[src/rtl/lc3b_types.sv]
// Shared LC-3b type definitions used by the cache hierarchy.
package lc3b_types;

    localparam int unsigned LC3B_LINE_W = 256;

    typedef logic [15:0]            lc3b_word;
    typedef logic [LC3B_LINE_W-1:0] lc3b_c_line;

endpackage

[src/rtl/l2_port_arbiter.sv]
// Round-robin arbiter sharing the single L2 port between the I-cache and
// D-cache miss paths. The grant is held until l2_resp, followed by one
// dead cycle before the next arbitration.
module l2_port_arbiter
    import lc3b_types::*;
#(
    parameter int unsigned LINE_W = 256,
    parameter int unsigned CNT_W  = 16
) (
    input  logic              clk,
    input  logic              rst_n,

    input  logic              i_read,
    input  logic [15:0]       i_address,
    output logic [LINE_W-1:0] i_rdata,
    output logic              i_resp,

    input  logic              d_read,
    input  logic              d_write,
    input  logic [15:0]       d_address,
    input  logic [LINE_W-1:0] d_wdata,
    output logic [LINE_W-1:0] d_rdata,
    output logic              d_resp,

    output logic              l2_read,
    output logic              l2_write,
    output logic [15:0]       l2_address,
    output logic [LINE_W-1:0] l2_wdata,
    input  logic [LINE_W-1:0] l2_rdata,
    input  logic              l2_resp,

    output logic [CNT_W-1:0]  i_grant_cnt,
    output logic [CNT_W-1:0]  d_grant_cnt
);

    typedef enum logic [1:0] {
        IDLE = 2'd0,
        BUSY = 2'd1,
        GAP  = 2'd2
    } arb_state_t;

    typedef enum logic {
        GNT_I = 1'b0,
        GNT_D = 1'b1
    } gnt_t;

    arb_state_t        state_q;
    gnt_t              last_q;
    gnt_t              winner_q;
    logic              rd_q;
    logic              wr_q;
    lc3b_word          addr_q;
    logic [LINE_W-1:0] wdata_q;
    logic [CNT_W-1:0]  icnt_q;
    logic [CNT_W-1:0]  dcnt_q;

    logic              i_req;
    logic              d_req;
    gnt_t              grant_d;
    logic              done;

    // Round-robin pick: a lone requester wins; on a tie the one not served last wins.
    always_comb begin
        i_req   = i_read;
        d_req   = d_read | d_write;
        grant_d = GNT_I;
        if (d_req && (!i_req || (last_q == GNT_I))) begin
            grant_d = GNT_D;
        end
    end

    // Arbiter FSM: grant and latch in IDLE, hold through BUSY, one dead GAP cycle.
    always_ff @(posedge clk) begin
        if (!rst_n) begin
            state_q  <= IDLE;
            last_q   <= GNT_I;
            winner_q <= GNT_I;
            rd_q     <= 1'b0;
            wr_q     <= 1'b0;
            addr_q   <= '0;
            wdata_q  <= '0;
            icnt_q   <= '0;
            dcnt_q   <= '0;
        end else begin
            case (state_q)
                IDLE: begin
                    if (i_req || d_req) begin
                        winner_q <= grant_d;
                        state_q  <= BUSY;
                        if (grant_d == GNT_D) begin
                            addr_q  <= d_address;
                            // d_write wins over a simultaneous d_read
                            rd_q    <= ~d_write;
                            wr_q    <= d_write;
                            wdata_q <= d_write ? d_wdata : '0;
                        end else begin
                            addr_q  <= i_address;
                            rd_q    <= 1'b1;
                            wr_q    <= 1'b0;
                            wdata_q <= '0;
                        end
                    end
                end
                BUSY: begin
                    if (l2_resp) begin
                        rd_q    <= 1'b0;
                        wr_q    <= 1'b0;
                        last_q  <= winner_q;
                        state_q <= GAP;
                        if (winner_q == GNT_I) begin
                            if (icnt_q != '1) icnt_q <= icnt_q + 1'b1;
                        end else begin
                            if (dcnt_q != '1) dcnt_q <= dcnt_q + 1'b1;
                        end
                    end
                end
                GAP: begin
                    state_q <= IDLE;
                end
                default: begin
                    state_q <= IDLE;
                end
            endcase
        end
    end

    // Response routing: only the current winner sees l2_resp and l2_rdata.
    always_comb begin
        done    = (state_q == BUSY) && l2_resp;
        i_resp  = done && (winner_q == GNT_I);
        d_resp  = done && (winner_q == GNT_D);
        i_rdata = i_resp ? l2_rdata : '0;
        d_rdata = d_resp ? l2_rdata : '0;
    end

    assign l2_read     = rd_q;
    assign l2_write    = wr_q;
    assign l2_address  = addr_q;
    assign l2_wdata    = wdata_q;
    assign i_grant_cnt = icnt_q;
    assign d_grant_cnt = dcnt_q;

endmodule

[config.mk]
export PLATFORM = ihp-sg13g2
export DESIGN_NAME = l2_port_arbiter
export DESIGN_NICKNAME = d
export VERILOG_FILES = /design/src/rtl/lc3b_types.sv /design/src/rtl/l2_port_arbiter.sv
export SDC_FILE = /design/constraint.sdc
export NUM_CORES = 1
export LEC_CHECK = 0
export CORE_AREA = 20 20 451 454
export CTS_CLUSTER_DIAMETER = 50
export DETAILED_ROUTE_END_ITERATION = 16
export DIE_AREA = 0 0 471 474
export DONT_BUFFER_PORTS = 1
export PLACE_DENSITY = 0.39
export SYNTH_ARGS = -nofsm -noshare
export SYNTH_HDL_FRONTEND = slang
export SYNTH_SLANG_ARGS = --single-unit
[constraint.sdc]
create_clock -name clk -period 2 [get_ports clk]
set_clock_uncertainty 0.1 [all_clocks]
set_input_delay 0.4 -clock clk [delete_from_list [all_inputs] [get_ports clk]]
set_output_delay 0.4 -clock clk [all_outputs]
set_load 0.02 [all_outputs]
==> results of run 1 <==
-- repair_timing --
action	4_1_cts	5_1_grt
hold buffers	150	89
resized for setup	227	213
pin swaps	152	53
endpoints found under the hold margin	150	93
endpoints found under the setup margin	485	499
setup buffers	16	15
-- cell families after synthesis --
logic type      after synthesis
compound gates              345
flops                       310
simple gates                921
other cells                   1
mux                           8
buf+inv                     190
-- metal layers --
layer,share of wire (%),up-vias,global-route usage (%)
Metal4,3.2,168,0.5838
Metal2,41,8289,17.12
Metal1,-,7728,-
Metal3,52,684,17.61
Metal5,3.0,-,1.010
-- cell type report --
type | instances | area (um2)
sequential | 310 | 15190
antenna | 35 | 190.5
clock inverter | 27 | 179.6
clock buffer | 93 | 4044
tie | 310 | 2250
inverter | 18 | 105.2
timing repair buffer | 630 | 10120
fill | 12730 | 141100
multi-input combinational | 1274 | 12410
-- power by group --
part / switching (mW) / internal [mW] / total, mW
Combinational: 1.12 / 1.02 / 2.13
Sequential: 0.409 / 8.83 / 9.24
Clock: 2.58 / 6.51 / 9.10
-- through the flow --
step | cells | area [um2] | hold slack (ns) | util (%)
global placement | 2272 | 34220 | 0.2684 | 18.44
CTS | 2560 | 41890 | 0.0006595 | 22.58
global route | 2690 | 44450 | 0.0006439 | 23.96
detailed placement | 2275 | 34240 | 0.2667 | 18.46
finish | 2697 | 44490 | 0.08162 | 23.98
floorplan | 2084 | 31560 | 0.2256 | -
-- worst reg2reg max path: cells and delay by family (launching register included) --
| family | cells | stage delay (ns) |
|---|---|---|
| compound gates | 2 | 0.17 |
| simple gates | 2 | 0.14 |
| flops | 1 | 0.18 |
| buf+inv | 15 | 1.33 |
-- state kept, by name, summed over array words and instances (netlist names) --
name         count
l2_read          1
d_grant_cnt     16
l2_address      16
l2_wdata       256
winner_q         1
state_q          2
last_q           1
i_grant_cnt     16
l2_write         1
-- cells in the final DEF, fill, tap and decap left out, types with 54 or more instances in the layout --
cell | netlist | final
buf_2 | 56 | 54
dlygate4sd3_1 | 0 | 239
tiehi | 1 | 310
buf_16 | 0 | 117
buf_8 | 37 | 128
nor2_1 | 276 | 273
and2_2 | 0 | 330
and2_1 | 527 | 197
dfrbpq_1 | 310 | 310
a22oi_1 | 256 | 256
buf_1 | 43 | 171
-- worst paths after layout --
| path | start | to | slack [ns] | cells past startpoint |
|---|---|---|---|---|
| min | rst_n | d_grant_cnt[1]$_SDFFE_PN0P_ | 0.08 | 2 |
| max | state_q[1]$_SDFFE_PN0P_ | i_rdata[25] | -0.13 | 12 |
| max reg2reg | state_q[1]$_SDFFE_PN0P_ | l2_wdata[27]$_SDFFE_PN0P_ | -0.04 | 19 |
| min reg2reg | l2_address[2]$_SDFFE_PN0P_ | l2_address[2]$_SDFFE_PN0P_ | 0.28 | 2 |
==> results by stage, run 1 <==
Synth:
- The post-synthesis cell count is roughly 1.8k.
- The register area share after synthesis is about half.
- The synthesized-area fraction occupied by xor and xnor cells is 0%.
- In the post-synthesis netlist, the cell with the most instances is and2_1.
- Summed over its instances, the top area cell type makes up 51.82% of the synthesized netlist area.
- The synthesized netlist devotes 12.53% of its cell area to compound gates.
- The number of synthesis warnings is 1.
- The most used flip-flop cell after synthesis is dfrbpq_1.
- The synthesized cell area is 29,310 um2.
- In the post-synthesis netlist, the biggest area contributors are dfrbpq_1 (52%), and2_1 (16%), a22oi_1 (9.5%).
- Synthesis instantiated 31 different standard cells from the library.
- By count the netlist is led by and2_1 (527), dfrbpq_1 (310), nor2_1 (276).
- The number of storage elements in the synthesis netlist is 310.
- The fraction of synthesized area in multiplexers is 0.4953%.
- After synthesis, the mean cell area works out to 16.51 um2.
- The cell taking the most area after synthesis is dfrbpq_1.
- The synthesized netlist devotes 27.22% of its cell area to simple gates.
- The main combinational cell family by area after synthesis is simple AND/OR/NAND/NOR gates.

Clock network:
- The CTS tree is done.
- The clock transition at the registers of the reported paths is about 0.020 ns.
- The library cell used as clock root buffer is buf_16.
- The number of clock sinks is 310.
- For the worst-skew pair, the clock arrives at the later sink with an insertion delay of 0.33 ns.
- The maximum clock insertion buffer count is 3.
- The H-tree depth is 4.
- The number of clock buffers added by TritonCTS is 78.

Global route:
- The initial antenna violation count came to 28.
- The global routing usage summed across all routing layers is under 10%.
- The maximum number of pins on one net before global-route repair is 20.
- The number of global-route vias before repair came to 16.36k.
- The first-pass GRT wire length is 204,000 um.
- The total congestion overflow is 0.

Worst setup path:
- STA classifies the critical path endpoint as an output pin.
- The slowest stage of the critical path belongs to the cell dfrbpq_1.
- The largest stage delay on the critical path is 0.18 ns.
- STA classifies the critical path startpoint as a flip-flop.
- The critical path contains buffers and inverters numbering 9 combined.
- The kind of critical path is reg -> out.
- Walking the worst path, the cells encountered are nand3b_1 -> nor2_2 -> buf_8 -> buf_16 -> buf_16 -> buf_16 -> buf_16 -> buf_16 -> buf_16 -> buf_16 -> buf_16 -> and2_2.
- Along the worst path, the maximum fanout reaches 8.
- The data arrival at the endpoint of the critical path is 1.63 ns.
- The worst path required time is 1.50 ns.
- The cell that appears most often on the critical path is buf_16.
- The family with the most delay on the worst path is buffers and inverters.

Layout:
- The post-route netlist has 25.24% of its cells at a drive strength greater than 1.
- The area growth from synthesis to layout is 51.76%.
- The net count of the finished layout is 3,172.

Timing:
- Setup violations remaining at the end of the flow were counted as approximately 200.
- In the finished design, the share of the clock period the worst path needs comes to 106.7%.
- Setup repair after global routing could not meet its margin everywhere.
- The final sum of negative setup slack is -17.67 ns.
- The transition time of the tightest slew-check pin is 0.3735 ns.
- The total count of max-transition violations in the final report is 0.
- The worst setup slack after layout is -0.1344 ns.
- The headroom to the max-slew limit is 85.11%.
- The clock period minus final worst setup slack is 2.134 ns.
- The number of hold-slack violations in the final timing report is 0.
- For this run, the top clock speed supported by timing is around 470 MHz.
- The number of max-fanout violations in the final report is 1.

Floorplan:
- For this configuration, the core starts out at a cell density of 15.80%.
- The die outline area is approximately 220,000 um2.
- The die span in y is 474 um.
- In this run the count of I/O pins placed on the die edge is 1,370.
- The floorplan core area is between 150,000 and 200,000 um2.
- The number of rows in the core area is around 110.
- From left edge to right edge, the die measures approximately 470 um.
- The total number of tap cells is 0.

Power and ir drop:
- The leakage power summed over all cells is 9198 nW.
- The completed layout was analyzed and its total power is around 20 mW.
- IR analysis of the VDD net gives a maximum drop of between 10,000 and 15,000 uV.
- The total power divided by cell area is 460.2 nW/um2.

Hold path:
- The class of the worst hold path is in -> reg.

Routing:
- In this run, the number of DRC markers left after iteration 0 of detailed routing was 1,237.
- The per-cell routed wire length is 62.04 um.
- The Metal4 routed wirelength is 5323 um.
- The first detailed-routing pass ran for 5 iterations.
- In the final routing, the length of wire on Metal2 measures 69,420 um.
- The total vias in the final route is about 17k.
- For this run, design rule violations remaining after detail routing come to 0.
- Wires add up to 167,300 um.
- The detail route stage leaves a number of antenna-violating nets equal to 0.
- The ratio of routed vias to standard cells is 6.255.
- The amount of wire on Metal3 after detailed routing is 87,490 um.

Flow run:
- The number of maximum-capacitance violations is 0.

Placed design:
- The congestion estimate from routability-driven global placement came to 0.7420.
- The worst slack at placement is -0.4985 ns.
- The HPWL after detailed placement is roughly 150,000 um.
- During placement, the flow inserted port buffers numbering 0.

Run status:
- The checks that failed: fanout limit, setup timing.
- The flow ran to the end, but the final reports show violations.
Power figures use the tool's default switching activity.
==> run 2: changes to the inputs <==
--- a/config.mk
+++ b/config.mk
@@ -7,10 +7,11 @@
 export LEC_CHECK = 0
 export CORE_AREA = 20 20 451 454
 export CTS_CLUSTER_DIAMETER = 50
+export CTS_CLUSTER_SIZE = 8
 export DETAILED_ROUTE_END_ITERATION = 16
 export DIE_AREA = 0 0 471 474
 export DONT_BUFFER_PORTS = 1
-export PLACE_DENSITY = 0.39
+export PLACE_DENSITY = 0.35
 export SYNTH_ARGS = -nofsm -noshare
 export SYNTH_HDL_FRONTEND = slang
 export SYNTH_SLANG_ARGS = --single-unit
==> run 2 against run 1 <==
  * The flow finishes with violations (fanout limit)
  * Sequential power is essentially flat
  * Cell count shrank 1.7%
  * Global-route usage shrank 0.22 points
  * Die area is the same
  * Final area grew 0.36%
  * Clock power grew 0.8%
  * Critical path type unchanged
  * First-iteration DRC count shrank 6.7%
==> results by stage, run 2 (synthesis results as in run 1) <==
Run status:
- The run finished, with violations left.
- The checks that failed: fanout limit.

Routing:
- In this run, the number of DRC markers left after iteration 0 of detailed routing was approximately 1.2k.
- Wires add up to 163,800 um.
- After detailed routing, the average wire length per cell comes to 61.75 um.
- The residual antenna-violating net count after detailed routing is 0.
- The final route contains 16.40k vias.
- The wire length on Metal2 is 74,360 um.
- The count of TritonRoute iterations in the first routing pass is 5.
- The amount of wire on Metal3 after detailed routing is 84,090 um.
- Detailed routing placed a total of 3253 um of wire on Metal4.
- For this run, design rule violations remaining after detail routing come to 0.
- The ratio of routed vias to standard cells is 6.184.

Worst setup path:
- Data on the critical path is required at its endpoint by 1.50 ns.
- The cell family contributing the most delay on the critical path is buffers and inverters.
- The data arrival at the endpoint of the critical path is 1.47 ns.
- In this run the worst path has a maximum fanout of 8.
- The critical path contains buffers and inverters numbering 6 combined.
- The signal on the critical path passes through nand3b_1 -> buf_4 -> nor2_2 -> buf_8 -> buf_8 -> buf_8 -> buf_8 -> and2_2 -> buf_8.
- STA classifies the critical path startpoint as a flip-flop.
- The cell that appears most often on the critical path is buf_8.
- The library cell contributing the largest single delay on the critical path is dfrbpq_1.
- The critical path is of the reg -> out type.
- For this run, the slowest stage of the critical path takes 0.17 ns.
- The kind of end point of the critical path is an output pin.

Timing:
- The final worst hold slack is 0.1022 ns.
- For this run, the top clock speed supported by timing is 507.2 MHz.
- The number of hold-slack violations in the final timing report is 0.
- The final sum of negative setup slack is 0 ns.
- The share of the clock period used by the worst path is 98.58%.
- Counting I/O delays and the setup requirement, the final critical path takes ~2.0 ns.
- The number of setup violations in the final report is 0.
- At the pin with the least slew margin, the transition time is 0.4383 ns.
- The number of max-fanout violations in the final report is 1.
- The total count of max-transition violations in the final report came to 0.
- Setup repair after global routing could not meet its margin everywhere.
- Measured against its own limit, the worst slew margin works out to 82.52%.

Layout:
- In the final layout, flip-flops and latches occupy about 15,000 um2.
- The final-layout fill cell count is about 13k.
- The most common cell after layout, fill and taps aside is and2_2.
- Compared with the post-synthesis result, the final layout area differs by 52.32%.
- The fraction of layout cells with a size suffix above 1 is 26.08%.
- The register with the most flip-flops in the layout has 256 of them.
- The multi-input logic area is 12,390 um2.
- In the layout the commonest cells are and2_2 (321), dfrbpq_1 (310), tiehi (310).
- The number of nets in the layout is approximately 3.1k.

Clock network:
- The number of clock sinks is 310.
- TritonCTS built the clock tree.
- The maximum clock insertion buffer count is 3.
- The library cell used as clock root buffer is buf_16.
- The H-tree depth is 4.
- The later pin in the worst-skew pair is clocked with a latency of 0.34 ns.
- The clock transition at the registers of the reported paths is 0.02 ns.
- Clock tree synthesis inserted a total of 76 buffers.

Floorplan:
- The die is around 470 um tall.
- The count of boundary I/O pins is ~1.4k.
- After floorplanning, the core was sized to cover between 150,000 and 200,000 um2.
- The starting density of the core is 15.80%.
- The die is 471 um wide.
- The total number of tap cells is 0.
- The die covers 223,300 um2.
- The number of rows in the core area is 114.

Hold path:
- The tightest min-delay check is of the in -> reg type.

Placed design:
- The HPWL after detailed placement is 145,400 um.
- At the end of routability-driven placement, the weighted congestion stood at 0.7007.
- The count of buffers added on input and output ports is 0.

Global route:
- The total congestion overflow is 0.
- The first-pass GRT wire length is 201,400 um.
- The initial antenna violation count is 21.
- In the global route stage, overall resource usage came out at 8.918%.
- The maximum number of pins on one net before global-route repair is 20.
- The number of global-route vias before repair was 16.07k.

Flow run:
- Across the run, the number of max-cap violations was 0.

Power and ir drop:
- The largest vdd supply drop is 7825 uV.
- The total power divided by cell area is 458.2 nW/um2.
- The leakage power summed over all cells is 9209 nW.
run 2: through the flow:
stage / cell area, um2 / instances / power [mW] / setup slack [ns] / util (%)
after floorplan: 31560 / 2084 / 10.32 / 0.4026 / -
final: 44650 / 2652 / 20.46 / 0.02844 / 24.06
after detailed placement: 34290 / 2299 / 10.81 / -0.7109 / 18.48
after global placement: 34270 / 2297 / 10.81 / -0.7137 / 18.47
after global routing: 44650 / 2652 / 21.05 / -0.09787 / 24.06
after CTS: 40950 / 2485 / 20.24 / -0.06089 / 22.07
run 2: area by class of cell:
cell class	count	share of cell area, %
diodes	18	0.2194
clock buffers	93	9.156
clock inverters	24	0.4023
inverters	18	0.2276
multi-input cells	1274	27.76
flip-flops and latches	310	34.01
tie cells	310	5.039
repair buffers	605	23.19
run 2: metal layers:
layer / GRT usage [%] / share of wire, %
Metal2: 18.23 / 45
Metal3: 16.75 / 51
Metal4: 0.2040 / 2.0
Metal5: 0.4983 / 1.3
run 2: worst paths after layout:
check / slack (ns) / cells after the start / end / start
max: 0.03 / 9 / d_rdata[246] / state_q[1]$_SDFFE_PN0P_
min: 0.10 / 2 / last_q$_SDFFE_PN0P_ / rst_n
max reg2reg: 0.21 / 9 / l2_wdata[108]$_SDFFE_PN0P_ / state_q[1]$_SDFFE_PN0P_
min reg2reg: 0.27 / 2 / l2_address[3]$_SDFFE_PN0P_ / l2_address[3]$_SDFFE_PN0P_
run 2: what timing repair did:
action,CTS,global route
endpoints found under the setup margin,511,387
hold endpoints to repair,59,139
setup buffers,10,12
pin swaps,99,151
resized for setup,352,184
hold buffers,59,139
run 2: power breakdown:
| part | total (mW) | internal (mW) | switching, mW |
|---|---|---|---|
| Sequential | 9.24 | 8.83 | 0.411 |
| Clock | 9.17 | 6.58 | 2.58 |
| Combinational | 2.05 | 0.960 | 1.09 |
| Total | 20.5 | 16.4 | 4.08 |
==> run 3: changes to the inputs <==
--- a/config.mk
+++ b/config.mk
@@ -11,7 +11,7 @@
 export DETAILED_ROUTE_END_ITERATION = 16
 export DIE_AREA = 0 0 471 474
 export DONT_BUFFER_PORTS = 1
-export PLACE_DENSITY = 0.35
+export PLACE_DENSITY = 0.3
 export SYNTH_ARGS = -nofsm -noshare
 export SYNTH_HDL_FRONTEND = slang
 export SYNTH_SLANG_ARGS = --single-unit
==> run 3 against run 2 <==
  * Power up 6.0%
  * Sequential share of layout area down 0.13 points
  * Flip-flop and latch count unchanged
  * Non-clock buffer count up 45
  * Cell count up 2.5%
  * The run ends with fanout limit, setup timing unresolved
  * Global-route usage up 0.18 points
  * Sequential power about the same
  * Utilization up 0.094 points
  * First-iteration DRC count down 3.7%
  * Worst hold slack better by 0.023 ns
  * Routed wire length up 1.7%
  * Clock-buffer cell count up 15
==> results by stage, run 3 (synthesis results as in run 1) <==
Worst setup path:
- The kind of critical path is reg -> out.
- For the worst setup path, the data arrival time is 1.57 ns.
- The kind of start point of the critical path is a flip-flop.
- The worst path required time is 1.50 ns.
- In this design, the stage delay of the slowest critical-path cell is 0.17 ns.
- The critical path buffer and inverter count is 10.
- Among cell families on the critical path, the largest total delay comes from buffers and inverters.
- The kind of end point of the critical path is an output pin.
- Counting stages on the worst path, the most repeated cell is buf_16.
- Traced cell by cell, the critical path runs through nand3b_1 -> buf_4 -> nor2_2 -> buf_8 -> buf_16 -> buf_16 -> buf_16 -> buf_16 -> buf_16 -> buf_16 -> buf_16 -> and2_2 -> buf_8.
- On the critical path, the stage with the largest delay is an instance of dfrbpq_1.
- The maximum fanout along the worst path is 8.

Power and ir drop:
- The overall power consumption is between 20 and 25 mW.
- The total power divided by cell area is 483.7 nW/um2.
- For this design the static power due to leakage is 9173 nW.
- The largest vdd supply drop is ~7100 uV.

Timing:
- The worst setup slack after layout is -0.07129 ns.
- The number of max-fanout violations in the final report is 2.
- The worst path uses 103.6% of the clock period.
- For the finished layout, the period the worst path requires is 2.071 ns.
- The final sum of negative setup slack is -4.816 ns.
- At the pin with the least slew margin, the transition time is roughly 0.43 ns.
- The total count of max-transition violations in the final report was 0.
- The number of hold-slack violations in the final timing report came to 0.
- Setup violations remaining at the end of the flow were counted as ~160.
- Based on the critical path, the design can be clocked at up to 482.8 MHz.
- Setup repair after global routing could not meet its margin everywhere.
- Headroom to the max-slew limit came out at slightly above 80%.

Layout:
- Compared with the post-synthesis result, the final layout area differs by 52.91%.
- In the layout the commonest cells are and2_2 (356), dfrbpq_1 (310), tiehi (310).
- The most common cell after layout, fill and taps aside is and2_2.
- Once layout is complete, the cells apart from fillers number roughly 2.7k.
- Of the cells placed in the final design, the portion with a size suffix greater than 1 is 26.06%.
- The multi-input logic area is 12,460 um2.
- The final-layout fill cell count is 12.78k.
- The number of nets in the layout is 3,197.
- Summing all flip-flop and latch instances after layout gives 15,190 um2.
- The register with the most flip-flops in the layout has 256 of them.

Routing:
- The total vias in the final route is about 17k.
- The count of TritonRoute iterations in the first routing pass is 4.
- The first routing iteration left 1,111 violations.
- In the routed design, unresolved DRC markers number 0.
- The residual antenna-violating net count after detailed routing is 0.
- The ratio of routed vias to standard cells is 6.118.
- For this block, the routed nets add up to 166,600 um of wire.
- After detailed routing, the average wire length per cell comes to 61.28 um.

Clock network:
- Clock-pin slew was measured on the worst setup and hold paths at 0.02 ns.
- The number of clock sinks is 310.
- The library cell used as clock root buffer is buf_16.
- The H-tree generated during clock tree synthesis spans 4 levels.
- Counting the buffers created by CTS gives 83.
- TritonCTS built the clock tree.
- The insertion delay to the later sink of the worst-skew pair is 0.34 ns.
- The clock passes through at most 3 buffers.

Run status:
- The run finished, with violations left.
- The final reports fail on fanout limit, setup timing.

Floorplan:
- The die outline area is 223,300 um2.
- The flow inserted 0 tap cells.
- The count of boundary I/O pins is 1,370.
- The floorplan core area is approximately 190,000 um2.
- The horizontal extent of the die is 471 um.
- Once the floorplan was initialized, standard cells occupied between 10% and 20% of the core.
- The number of rows in the core area is 114.
- The floorplan step set the die height to 474 um.

Global route:
- The number of global-route vias before repair is 16.24k.
- The first global-routing pass estimated 204,800 um of wire.
- After global routing the overflow that remains totals 0.
- In the global route stage, overall resource usage came out at 9.098%.
- Entering global routing, the biggest net connects 20 pins.
- The initial antenna violation count is 22.

Placed design:
- Detailed placement ended at an HPWL of 147,600 um.
- At the placement stage, the worst setup path has a slack of -0.3143 ns.
- Once placement completed, the tool counted placed cells totaling 2,283.
- The final weighted congestion in routability-driven placement is 0.7291.
- In this run the tool buffered the top-level ports with 0 buffer cells.

Hold path:
- The min-delay analysis places its worst path in the category in -> reg.

Flow run:
- The number of maximum-capacitance violations is 0.
## run 3: changes by cell type in the layout (fill, tap and decap cells not counted)
cell and delta:
dlygate4sd3_1 +60, inv_1 -1, antennanp -5, inv_2 +14, buf_16 -11, buf_8 -35, inv_4 -2, and2_2 +35
buf_2 +9, buf_4 +8, buf_1 +29, and2_1 -35
## run 3: routing by layer
layer / vias up / track usage (%) / wire length, um
Metal1: 7748 / - / -
Metal2: 8212 / 18.56 / 74690
Metal3: 535 / 17.33 / 85890
Metal4: 133 / 0.2171 / 3545
Metal5: - / 0.2914 / 2444
## run 3: worst paths after layout
kind | from | endpoint | cells past startpoint | slack [ns]
worst max-delay path | state_q[1]$_SDFFE_PN0P_ | i_rdata[143] | 13 | -0.07
worst min register to register | l2_address[2]$_SDFFE_PN0P_ | l2_address[2]$_SDFFE_PN0P_ | 2 | 0.28
worst min-delay path | d_wdata[238] | l2_wdata[238]$_SDFFE_PN0P_ | 2 | 0.13
worst max register to register | state_q[1]$_SDFFE_PN0P_ | l2_wdata[132]$_SDFFE_PN0P_ | 9 | 0.02
## run 3: stage by stage
| stage | instance area [um2] | hold slack, ns | util, % |
|---|---|---|---|
| 3_5_place_dp | 33660 | 0.2741 | 18.14 |
| 5_1_grt | 44810 | -0.007148 | 24.15 |
| 2_1_floorplan | 31560 | 0.2256 | - |
| 4_1_cts | 41850 | 0.0002313 | 22.56 |
| 3_3_place_gp | 33630 | 0.2777 | 18.13 |
| 6_report | 44820 | 0.1252 | 24.16 |
## run 3: layout make-up
cell class	instances	area share, %
flip-flops and latches	310	33.88
inverters	18	0.2267
clock buffers	108	10.44
repair buffers	650	21.92
tie cells	310	5.019
multi-input cells	1274	27.79
diodes	13	0.1579
clock inverters	35	0.5667
## run 3: worst register-to-register path, stage by stage (launching register included)
cell	delay, ns
dfrbpq_1	0.17
buf_1	0.06
buf_1	0.08
nor2_1	0.23
and3_1	0.45
buf_4	0.25
buf_2	0.13
buf_1	0.17
a22oi_1	0.12
nor2_1	0.08
## run 3: power by group
part	internal [mW]	switching [mW]	total, mW
registers	8.83	0.420	9.25
clock network	7.54	2.83	10.4
logic	0.948	1.10	2.05
## run 3: what timing repair did
item / 4_1_cts / 5_1_grt
gates resized for setup: 272 / 215
setup endpoints to repair: 481 / 552
hold buffers: 131 / 127
gates cloned: 0 / 0
hold endpoints to repair: 131 / 139
pin swaps: 94 / 190
setup buffers: 10 / 12
